`config.mk`:
```
export PLATFORM = asap7
export DESIGN_NAME = usb_in_ep_arbiter
export DESIGN_NICKNAME = d
export VERILOG_FILES = /design/src/rtl/usb_in_ep_arbiter.sv
export SDC_FILE = /design/constraint.sdc
export NUM_CORES = 1
export LEC_CHECK = 0
export ABC_CLOCK_PERIOD_IN_PS = 300
export BUFFER_PORTS_ARGS = -buffer_cell BUFx2_ASAP7_75t_R
export CAP_MARGIN = 10
export CORE_UTILIZATION = 47
export CORNER = TC
export DETAILED_ROUTE_END_ITERATION = 10
export PLACE_DENSITY_LB_ADDON = 0.05
export SLEW_MARGIN = 20
export SYNTH_ARGS = -nofsm -noshare
export SYNTH_HDL_FRONTEND = slang
export SYNTH_SLANG_ARGS = --single-unit
```
`constraint.sdc`:
```
# times in ps, capacitances in fF
create_clock -name clk -period 300 [get_ports clk]
set_input_delay 0 -clock clk [delete_from_list [all_inputs] [get_ports clk]]
set_output_delay 0 -clock clk [all_outputs]
set_load 0.5 [all_outputs]
```
`src/rtl/usb_in_ep_arbiter.sv`:
```
// Round-robin arbiter sharing one USB IN packet buffer between NUM_EP endpoint clients.
// A grant is held for a whole packet; out-of-turn strobes and overlong packets set proto_err.
module usb_in_ep_arbiter #(
  parameter int unsigned NUM_EP  = 3,
  parameter int unsigned MAX_PKT = 32
) (
  input  logic                  clk,
  input  logic                  reset_n,
  input  logic [NUM_EP-1:0]     ep_req,
  output logic [NUM_EP-1:0]     ep_grant,
  output logic [NUM_EP-1:0]     ep_data_free,
  input  logic [NUM_EP-1:0]     ep_data_put,
  input  logic [8*NUM_EP-1:0]   ep_data,
  input  logic [NUM_EP-1:0]     ep_data_done,
  input  logic                  buf_free,
  output logic                  buf_put,
  output logic [7:0]            buf_data,
  output logic                  buf_done,
  output logic [2:0]            grant_idx,
  output logic                  busy,
  output logic [6:0]            pkt_len,
  output logic                  proto_err
);

  localparam logic [6:0] MaxLen  = 7'(MAX_PKT);
  localparam logic [2:0] LastIdx = 3'(NUM_EP - 1);

  // StArb is also the reset (idle) state: it arbitrates every cycle until a request appears.
  typedef enum logic [1:0] {StArb, StHold, StGap} state_e;

  state_e            r_state;
  logic [NUM_EP-1:0] r_grant;
  logic [2:0]        r_grant_idx;
  logic              r_busy;
  logic [6:0]        r_pkt_len;
  logic              r_proto_err;

  logic              w_sel_valid;
  logic [2:0]        w_sel;
  logic [NUM_EP-1:0] w_sel_oh;
  logic              w_put_g;
  logic              w_done_g;
  logic              w_req_g;
  logic [7:0]        w_data;
  logic              w_release;
  logic              w_err;

  // Search from grant_idx+1 upwards with wrap; iterating downwards leaves the nearest hit.
  always_comb begin
    w_sel_valid = 1'b0;
    w_sel       = '0;
    for (int k = NUM_EP; k >= 1; k--) begin
      int unsigned idx;
      idx = (int'(r_grant_idx) + k) % NUM_EP;
      if (ep_req[idx]) begin
        w_sel_valid = 1'b1;
        w_sel       = 3'(idx);
      end
    end
    w_sel_oh = '0;
    for (int i = 0; i < NUM_EP; i++) begin
      w_sel_oh[i] = w_sel_valid && (w_sel == 3'(i));
    end
  end

  // r_grant is non-zero only in StHold, so masking with it routes only the owner.
  always_comb begin
    w_data = '0;
    for (int i = 0; i < NUM_EP; i++) begin
      if (r_grant[i]) begin
        w_data = ep_data[8*i +: 8];
      end
    end
  end

  assign w_put_g   = |(ep_data_put & r_grant);
  assign w_done_g  = |(ep_data_done & r_grant);
  assign w_req_g   = |(ep_req & r_grant);
  assign w_release = w_done_g || !w_req_g;
  assign w_err     = (|((ep_data_put | ep_data_done) & ~r_grant)) ||
                     (w_put_g && (r_pkt_len == MaxLen));

  assign ep_data_free = r_grant & {NUM_EP{buf_free}};
  assign buf_put      = w_put_g && buf_free && (r_pkt_len < MaxLen);
  assign buf_data     = w_data;
  assign buf_done     = w_done_g;

  always_ff @(posedge clk or negedge reset_n) begin
    if (!reset_n) begin
      r_state     <= StArb;
      r_grant     <= '0;
      r_grant_idx <= LastIdx;
      r_busy      <= 1'b0;
      r_pkt_len   <= '0;
      r_proto_err <= 1'b0;
    end else begin
      if (w_err) begin
        r_proto_err <= 1'b1;
      end
      unique case (r_state)
        StArb: begin
          if (w_sel_valid) begin
            r_grant     <= w_sel_oh;
            r_grant_idx <= w_sel;
            r_busy      <= 1'b1;
            r_pkt_len   <= '0;
            r_state     <= StHold;
          end
        end
        StHold: begin
          if (buf_put) begin
            r_pkt_len <= r_pkt_len + 7'd1;
          end
          if (w_release) begin
            r_grant <= '0;
            r_busy  <= 1'b0;
            r_state <= StGap;
          end
        end
        StGap: begin
          r_state <= StArb;
        end
        default: begin
          r_state <= StArb;
        end
      endcase
    end
  end

  assign ep_grant  = r_grant;
  assign grant_idx = r_grant_idx;
  assign busy      = r_busy;
  assign pkt_len   = r_pkt_len;
  assign proto_err = r_proto_err;

endmodule

```
# Word-level counts from Yosys, hierarchy flattened
# Cells that the tools add are included.
# word_totals
elab_cells,78
mem_count,0
out_inout_bits,28
inputBits,36
latchBits,0
reg_bits,17
romBits,0
ram_bits,0
# classes
n_addsub,4
magnitude_cmp,4
n_bitwise,7
n_mul,0
n_reduce_logical,20
n_mux,27
shift,0
div_mod_pow,3
n_eq_ne,7
# ops
op,n
$lt A32 B3 Y1 const B,3
$mod A32 B2 Y32 const B,3
$mux W8,3
$and A3 B3 Y3,5
$mux W3,5
$mux W7,2
$pmux W7 S2,1
$reduce_or A3 Y1,4
$add A3 B2 Y4 const B,2
$mux W1,8
$add A7 B1 Y7 const B,1
$eq A7 B6 Y1 const B,1
$lt A7 B6 Y1 const B,1
$bmux W1 S2,3
$logic_and A1 B1 Y1,6
$ne A2 B2 Y1 const B,3
$pmux W3 S2,1
$reduce_and A3 Y1,2
$add A3 B1 Y4 const B,1
$mux W2,2
$pmux W2 S2,1
$reduce_and A2 Y1,2
$eq A3 B1 Y1 const B,1
$eq A3 B2 Y1 const B,1
9 further kinds,10

# Logic depth before layout (Yosys ltp)
# Gate-level depths: netlist (run 1).
# logic_depth
ltp_word,11
mapped_depth,5

# Worst setup path after synthesis (run 1)
# OpenSTA, ideal clock, no wires.
# synth_timing
path_type,register -> register
start,reg r_state[0]
end,"reg r_pkt_len[2], in the netlist pkt_len[2]"
required_time_ps,278.2
setup_slack_ps,64.1
arrival_time_ps,214.2
path_buffers,0
setup_ps,21.8
path_stages_with_launch,6
cell_sequence,DFFASRHQNx1 INVx1 AND2x2 AND5x1 XNOR2x2 NOR2x1
# synth_between
elab_chain_cells,3
# synth_rtl
item,line,source
"start, declared",31,state_e r_state;
"start signal, assigned",90,r_state <= StArb;
"start signal, assigned",107,r_state <= StHold;
"start signal, assigned",117,r_state <= StGap;
$eq A2 B1 Y1 or $logic_not A2 Y1 (tied branches),100,unique case (r_state)
$ne A2 B2 Y1 (no line) or $reduce_bool A2 Y1 (tied branches),-,
$reduce_and A3 Y1 (no line),-,
"end signal, assigned",112,r_pkt_len <= r_pkt_len + 7'd1;
"end, declared",35,logic [6:0] r_pkt_len;
# Parallel ways exist; a longest one is shown, timed or not.
# A chain may end at the register's enable or synchronous reset.

# Worst setup path in the final report (run 1)
# Ends and elaborated chain as after synthesis.

==> results of run 1 <==
Yosys cell counts, drive strengths merged (2+ instances only):
cell type / count
OR3: 4
AO221: 9
OA21: 15
OR5: 2
AO222: 2
BUF: 4
XNOR2: 3
NOR2: 4
DFFASRHQN: 16
INV: 25
AND4: 5
AND3: 4
OAI21: 5
AO21: 6
AND5: 3
AND2: 9
placed cells by master, fill, tap and decap left out, drive strengths merged:
cell type / netlist / routed
OA22: 1 / 1
XNOR2: 3 / 3
INV: 25 / 25
AO222: 2 / 2
AND2: 9 / 9
AND4: 5 / 5
AO32: 1 / 1
AND5: 3 / 3
NOR2: 4 / 4
AO221: 9 / 9
TIELO: 1 / 1
OR3: 4 / 4
AND3: 4 / 4
NAND2: 1 / 1
OA222: 1 / 1
OR2: 1 / 1
NAND3: 1 / 1
BUF: 4 / 74
OAI21: 5 / 5
AO21: 6 / 6
DFFASRHQN: 16 / 16
OA21: 15 / 15
TIEHI: 1 / 16
OR5: 2 / 2
flip-flops by register name (all words and copies together) (netlist names):
| name | count |
|---|---|
| busy | 1 |
| pkt_len | 7 |
| r_state | 2 |
| grant_idx | 2 |
| proto_err | 1 |
| ep_grant | 3 |
worst max-delay path by stage:
stage	startpoint	cells after the start	to
after floorplan	r_state[0]	5	pkt_len[2]
after global placement	r_state[0]	5	pkt_len[2]
after detailed placement	r_state[0]	5	pkt_len[2]
after CTS	ep_grant[0]	5	buf_data[3]
after global routing	ep_grant[0]	5	buf_data[3]
final	r_state[0]	5	pkt_len[2]
logic make-up (layout without fill, tap and decap cells):
| logic type | count (synthesis) | in the layout |
|---|---|---|
| and+or+nand+nor | 34 | 34 |
| buffers and inverters | 29 | 99 |
| DFF | 16 | 16 |
| other | 2 | 17 |
| xor gates and xnor gates | 3 | 3 |
| AOI/OAI and AO/OA | 40 | 40 |
area by class of cell:
cell class | instances | area, um2 | area share, %
clock buffer | 4 | 0.394 | 1.70
inverter | 25 | 1.14 | 4.90
tap | 42 | 1.22 | 5.28
tie | 17 | 0.744 | 3.21
timing repair buffer | 70 | 5.15 | 22.2
sequential | 16 | 6.07 | 26.1
multi-input combinational | 77 | 8.49 | 36.6
worst max-delay path, delay by kind of cell (launching register included):
| family | cells | cell delay (ps) |
|---|---|---|
| buffers and inverters | 1 | 28 |
| xor gates and xnor gates | 1 | 38 |
| DFF | 1 | 76 |
| and+or+nand+nor | 3 | 92 |
per-stage QoR:
stage                     instance area (um2)  instances  setup slack, ps
final                                    23.2        251             50.9
after floorplan                          16.7        139             64.1
after CTS                                23.2        251             51.5
after detailed placement                 22.4        242             52.1
after global placement                   22.4        242             59.5
after global routing                     23.2        251             41.6
power by group:
| part | switching (W) | leakage [nW] | internal [W] |
|---|---|---|---|
| registers | 0.0000193 | 2.51 | 0.0000724 |
| logic | 0.000111 | 14.6 | 0.000139 |
| clock network | 0.0000204 | 0.443 | 0.0000214 |
| total | 0.000150 | 17.6 | 0.000233 |
routing by layer:
layer | vias to the layer above | GRT usage [%] | share of wire, %
M5 | 0 | 4.68 | 8.2
M6 | 0 | 0 | 0
M3 | 114 | 18.5 | 47
M7 | - | 0 | 0
M2 | 799 | 16.8 | 33
M4 | 41 | 2.78 | 11
M1 | 597 | - | -
==> flow_summary.json, run 1 <==
{
  "crit_fanout": 7,
  "worst_pin_slew_ps": 74.0,
  "fin_skew_ps": 3.38,
  "fin_util_pct": 70.8,
  "synthSimpleGateAreaFrac_pct": 20.3,
  "remaining_drc_errors": 0,
  "fill_cells": 194,
  "grt_first_pass_wirelength_um": 675,
  "ff2ff_path_depth": 5,
  "slowest_delay_ps": 76,
  "clk_pin_slew_worst_paths_ps": 29,
  "htreeDepth": 1,
  "die_area_um2": 61.6,
  "clockBufferDepth": 2,
  "io_buffer_count": 62,
  "async_flop_share_pct": 100,
  "synthTopCellsByArea": "DFFASRHQNx1, OA21x2, AO221x1",
  "grt_usage_pct": 8.71,
  "cts_made_buffers": 3,
  "critPathCaptureType": "flop",
  "synth_top_cell_by_area": "DFFASRHQNx1",
  "clock_latency_ps": 44,
  "core_um2": 32.8,
  "start_util_pct": 49.0,
  "synth_xor_area_share_pct": 2.99,
  "drtIter0Drc": 35,
  "m2Wirelength_um": 142,
  "fmax_ghz": 4.01,
  "nets": 246,
  "hold_buffers": 5,
  "via_per_inst": 6.18,
  "yosys_warnings": 1,
  "synth_cell_types": 26,
  "detail_route.wl_per_cell_um": 1.70,
  "r2r_end": "pkt_len[2]",
  "grt_overflow_total": 0,
  "slowest_stage": "DFFASRHQNx1",
  "post-route-min-period_ps": 249,
  "setup.worst_path.start_class": "flop",
  "die_h_um": 7.85,
  "diodes": 0,
  "post_cts_resized": 0,
  "final-hold-violation-count": 0,
  "dr_wl_m3_um": 202,
  "clockRootBuffer": "BUFx2",
  "critPathKind": "reg2reg",
  "synth_compound_area_share_pct": 29.5,
  "maxSlewHeadroom_pct": 76.9,
  "synth_top_cell_area_share_pct": 37.7,
  "chipWidth_um": 7.85,
  "ys_ff_latch": 16,
  "cts_num_sinks": 16,
  "synth.avg_cell_area_um2": 0.130,
  "syn-cell-area_um2": 16.1,
  "fin_tns_setup_ps": 0,
  "wl_um": 426,
  "required_ps": 330,
  "hold_class": "in2async",
  "rrSetupSlack_ps": 51,
  "final-setup-viol-count": 0,
  "max-vdd-ir-drop_uv": 8300,
  "postRouteAntennaNets": 0,
  "period_share_pct": 83.0,
  "critPathArrivalTime_ps": 279,
  "grt_max_degree": 17,
  "io_pins": 64,
  "max-cap-violations": 0,
  "yosys.area_share.adder_pct": 0,
  "seq_area_frac_synth_pct": 37.7,
  "drv_slew": 0,
  "status": "finished, final reports clean",
  "place_hpwl_um": 353,
  "powerDensity_nw_per_um2": 16500,
  "cts_tree": "done",
  "rows": 21,
  "synth_comb_area_leader": "compound AO/OA/AOI/OAI gates",
  "gp_congestion": 0.514,
  "vias": 1551,
  "cts_setup_buffers": 0,
  "hold_ws_ps": 3.37,
  "p_leak_nw": 17.6,
  "first_pass_iters": 3,
  "postSynthCellCount": 124,
  "drive_above_1_share_pct": 51.7,
  "p_total_w": 0.000384,
  "grt_pass1_vias": 1547,
  "path_cells": "INVx1 -> AND2x2 -> AND5x1 -> XNOR2x2 -> NOR2x1",
  "syn2layout_area_growth_pct": 44.4,
  "wl_m4_um": 45,
  "r2r_start": "r_state[0]",
  "rsz0062_at_grt": "false",
  "synth_top_flop_cell": "DFFASRHQNx1"
}
(Power assumes the default switching activity.)
==> inputs of run 2 (changes only) <==
- ABC_CLOCK_PERIOD_IN_PS: 300 -> 260
- clock period: 300 -> 260 ps (I/O delays scaled with it)
==> flow_summary.json, run 2 (synthesis gave the netlist of run 1 again) <==
{
  "status": "finished, final reports clean",
  "p_clk_share_pct": 10.7,
  "layout_commonest_cell": "BUFx2",
  "start_util_pct": 49.0,
  "whs_path_depth": 4,
  "worst_pin_slew_ps": 70.8,
  "remaining_drc_errors": 0,
  "hold_class": "in2reg",
  "place_hpwl_um": 363,
  "detail_route.wl_per_cell_um": 1.70,
  "nets": 248,
  "slowest_stage": "DFFASRHQNx1",
  "layoutNonFillerInstCount": 253,
  "rows": 21,
  "post-route-min-period_ps": 234,
  "dp_slack_ps": 28.7,
  "chipWidth_um": 7.85,
  "setup.worst_path.start_class": "flop",
  "place_inst": 245,
  "first_pass_iters": 4,
  "grt_pass1_vias": 1547,
  "die_h_um": 7.85,
  "htreeDepth": 1,
  "vias": 1577,
  "drv_slew": 0,
  "diodes": 0,
  "required_ps": 292,
  "cts_setup_buffers": 0,
  "via_per_inst": 6.23,
  "powerDensity_nw_per_um2": 19400,
  "clk_pin_slew_worst_paths_ps": 30,
  "die_area_um2": 61.6,
  "grt_max_degree": 17,
  "grt_usage_pct": 8.82,
  "critPathArrivalTime_ps": 266,
  "timing.final.ws_setup_ps": 26.1,
  "hold_path_end": "ep_grant[0]",
  "slowest_delay_ps": 77,
  "largest_reg_flops": 7,
  "max-cap-violations": 0,
  "critPathCaptureType": "flop",
  "pwr-share-comb_pct": 66.8,
  "grt_first_pass_wirelength_um": 683,
  "drtIter0Drc": 58,
  "layout_common_cells": "BUFx2, INVx1, DFFASRHQNx1, TIEHIx1, OA21x2",
  "stdcell_area_um2": 23.4,
  "postRouteAntennaNets": 0,
  "hold_ws_ps": 1.80,
  "fill_cells": 177,
  "gp_congestion": 0.501,
  "clock_latency_ps": 44,
  "maxSlewHeadroom_pct": 77.9,
  "fmax_ghz": 4.27,
  "rrSetupSlack_ps": 26,
  "hp-start": "ep_req[0]",
  "switching_share_pct": 39.0,
  "fin_tns_setup_ps": 0,
  "cts_num_sinks": 16,
  "p_leak_nw": 17.9,
  "seqPwrFrac_pct": 22.5,
  "grt_overflow_total": 0,
  "clockRootBuffer": "BUFx2",
  "io_buffer_count": 62,
  "critPathKind": "reg2reg",
  "max-vdd-ir-drop_uv": 11700,
  "cts_made_buffers": 3,
  "cts_tree": "done",
  "core_um2": 32.8,
  "wl_um": 429,
  "clockBufferDepth": 2,
  "rsz0062_at_grt": "false",
  "r2r_start": "pkt_len[0]",
  "io_pins": 64,
  "place_area_um2": 22.7,
  "p_int_w": 0.000276,
  "syn2layout_area_growth_pct": 45.6,
  "fin_skew_ps": 2.05,
  "period_share_pct": 90.0,
  "p_switching_w": 0.000176,
  "drive_above_1_share_pct": 52.1,
  "final-setup-viol-count": 0,
  "r2r_end": "pkt_len[4]",
  "path_cells": "INVx2 -> AND4x1 -> AND5x1 -> XNOR2x2 -> AND2x2",
  "final-hold-violation-count": 0,
  "crit_fanout": 5,
  "ff2ff_path_depth": 5
}
## run 2: changes by cell type in the layout (fill, tap and decap cells not counted)
cell   delta
BUFx3     +3
BUFx2     -1
## run 2: how the worst max path moves through the flow
stage | from | endpoint | cells past startpoint
global placement | pkt_len[0] | pkt_len[4] | 5
detailed placement | ep_grant[0] | pkt_len[2] | 5
CTS | ep_grant[1] | buf_data[3] | 5
finish | pkt_len[0] | pkt_len[4] | 5
global route | ep_grant[1] | buf_data[4] | 5
floorplan | r_state[0] | pkt_len[2] | 5
## run 2: repair_timing
item,4_1_cts,5_1_grt
hold buffers,4,0
hold endpoints to repair,18,0
resized for setup,0,0
## run 2: layout make-up
cell class / instances / area (um2) / share of cell area [%]
Tie cell: 17 / 0.744 / 3.18
Sequential cell: 16 / 6.07 / 25.9
Timing Repair Buffer: 72 / 5.34 / 22.8
Multi-Input combinational cell: 77 / 8.49 / 36.3
Inverter: 25 / 1.14 / 4.86
Clock buffer: 4 / 0.394 / 1.68
Tap cell: 42 / 1.22 / 5.24
## run 2: stage by stage
step,power (W),utilization (%)
6_report,0.000453,71.4
2_1_floorplan,0.000304,-
5_1_grt,0.000472,71.4
3_5_place_dp,0.000406,69.3
3_3_place_gp,0.000402,69.3
4_1_cts,0.000454,71.4
## run 2: power groups by stage
stage	Sequential [W]	Combinational (W)	Clock [W]
after CTS	0.000101	0.000304	0.0000485
final	0.000102	0.000303	0.0000485
after floorplan	0.000105	0.000199	0
after global placement	0.000103	0.000299	0
after detailed placement	0.000104	0.000303	0
after global routing	0.000103	0.000318	0.0000504
## run 2: per-layer routing
metal | global-route usage (%) | vias to the layer above | wire length, um
M4 | 3.40 | 44 | 45
M7 | 0 | - | 0
M2 | 16.9 | 815 | 140
M6 | 0 | 0 | 0
M5 | 4.25 | 0 | 31
M1 | - | 601 | -
M3 | 18.7 | 117 | 211
## run 2: critical path: cells and delay by family (launching register included)
| family | cells | cell delay, ps |
|---|---|---|
| xor gates and xnor gates | 1 | 25 |
| buffers and inverters | 1 | 21 |
| DFF | 1 | 77 |
| and+or+nand+nor | 3 | 98 |
==> inputs of run 3 (changes only) <==
- CORE_UTILIZATION: 47 -> 45
==> flow_summary.json, run 3 (synthesis gave the netlist of run 1 again) <==
{
  "largest_reg_flops": 7,
  "final-hold-violation-count": 0,
  "maxSlewHeadroom_pct": 77.0,
  "fin_tns_setup_ps": 0,
  "via_per_inst": 6.34,
  "layout_common_cells": "BUFx2, INVx1, DFFASRHQNx1, TIEHIx1, OA21x2",
  "io_pins": 64,
  "critPathCaptureType": "flop",
  "grt_first_pass_wirelength_um": 667,
  "place_inst": 245,
  "status": "finished, final reports clean",
  "period_share_pct": 90.8,
  "multi_input_area_um2": 8.49,
  "critPathArrivalTime_ps": 265,
  "detail_route.wl_per_cell_um": 1.69,
  "max-cap-violations": 0,
  "wl_um": 429,
  "setup.worst_path.start_class": "flop",
  "clk_pin_slew_worst_paths_ps": 29,
  "cts_num_sinks": 16,
  "layout_commonest_cell": "BUFx2",
  "place_hpwl_um": 354,
  "drive_above_1_share_pct": 52.4,
  "fin_skew_ps": 3.48,
  "required_ps": 289,
  "io_buffer_count": 62,
  "cts_setup_buffers": 0,
  "gp_congestion": 0.525,
  "fill_cells": 195,
  "switching_share_pct": 39.0,
  "fmax_ghz": 4.24,
  "cts_made_buffers": 3,
  "die_h_um": 7.98,
  "htreeDepth": 1,
  "max-vdd-ir-drop_uv": 4810,
  "p_leak_nw": 18.0,
  "final-setup-viol-count": 0,
  "top_layer_used": "M5",
  "crit_fanout": 5,
  "drv_slew": 0,
  "m2Wirelength_um": 149,
  "dr_wl_m3_um": 201,
  "grt_pass1_vias": 1462,
  "pwr-share-comb_pct": 67.0,
  "rows": 21,
  "worst_pin_slew_ps": 73.7,
  "p_total_w": 0.000453,
  "stdcell_area_um2": 23.5,
  "grt_overflow_total": 0,
  "diodes": 0,
  "rsz0062_at_grt": "false",
  "first_pass_iters": 4,
  "remaining_drc_errors": 0,
  "p_int_w": 0.000277,
  "fin_util_pct": 69.7,
  "grt_max_degree": 17,
  "clock_latency_ps": 44,
  "drtIter0Drc": 60,
  "powerDensity_nw_per_um2": 19300,
  "hold_class": "in2async",
  "cts_tree": "done",
  "clockBufferDepth": 2,
  "grt_usage_pct": 8.51,
  "syn2layout_area_growth_pct": 46.0,
  "seqCellArea_um2": 6.07,
  "wl_m4_um": 48,
  "postRouteAntennaNets": 0,
  "layoutNonFillerInstCount": 254,
  "post_cts_resized": 0,
  "p_switching_w": 0.000177,
  "start_util_pct": 47.7,
  "post-route-min-period_ps": 236,
  "clockRootBuffer": "BUFx2",
  "nets": 249,
  "place_area_um2": 22.7,
  "seqPwrFrac_pct": 22.3,
  "p_clk_share_pct": 10.7,
  "core_um2": 33.7,
  "critPathKind": "reg2reg",
  "die_area_um2": 63.6,
  "vias": 1610,
  "chipWidth_um": 7.98
}
## run 3: cell types whose count changed in the layout (fill, tap and decap cells not counted), sizes merged
cell  delta
BUF      +1
## run 3: worst max-delay path: stages, from the launching register on
cell and delay [ps]:
DFFASRHQNx1 76, INVx2 22, AND4x1 34, AND5x1 44, XNOR2x2 25, AND2x2 19
## run 3: what timing repair did
action / 4_1_cts / 5_1_grt
endpoints found under the setup margin: 0 / 0
hold buffers: 5 / 0
endpoints found under the hold margin: 19 / 0
## run 3: layer usage
layer  track usage [%]  vias up
M5                3.16        0
M7                   0        -
M3                17.6      127
M1                   -      603
M2                17.4      841
M4                3.69       39
M6                   0        0
## run 3: path summary, 6_finish.rpt
path / start / endpoint / slack, ps / depth (start not counted)
setup / recovery: pkt_len[0] / pkt_len[4] / 24 / 5
hold / removal: reset_n / proto_err / 4 / 4
setup reg to reg: pkt_len[0] / pkt_len[4] / 24 / 5
hold reg to reg: busy / busy / 56 / 1
max in group asynchronous: reset_n / grant_idx[1] / 210 / 4
min in group clk: ep_req[2] / ep_grant[0] / 5 / 4
## run 3: final cells by class
type,count,area share [%]
Inverter,25,4.85
Tap cell,42,5.22
Sequential cell,16,25.9
Multi-Input combinational cell,77,36.2
Timing Repair Buffer,73,23.1
Tie cell,17,3.17
Clock buffer,4,1.68
## run 3: power by group through the flow
stage / clock network [W] / registers, W / logic (W)
floorplan: 0 / 0.000105 / 0.000199
finish: 0.0000484 / 0.000101 / 0.000304
global placement: 0 / 0.000103 / 0.000300
global route: 0.0000506 / 0.000102 / 0.000317
CTS: 0.0000488 / 0.000101 / 0.000304
detailed placement: 0 / 0.000103 / 0.000302
## run 3: metrics by stage
stage,worst slack (ps),hold WS (ps)
global route,16.9,3.48
CTS,23.9,3.51
detailed placement,29.1,11.7
global placement,32.7,12.1
finish,23.9,4.38
floorplan,24.1,-26.7
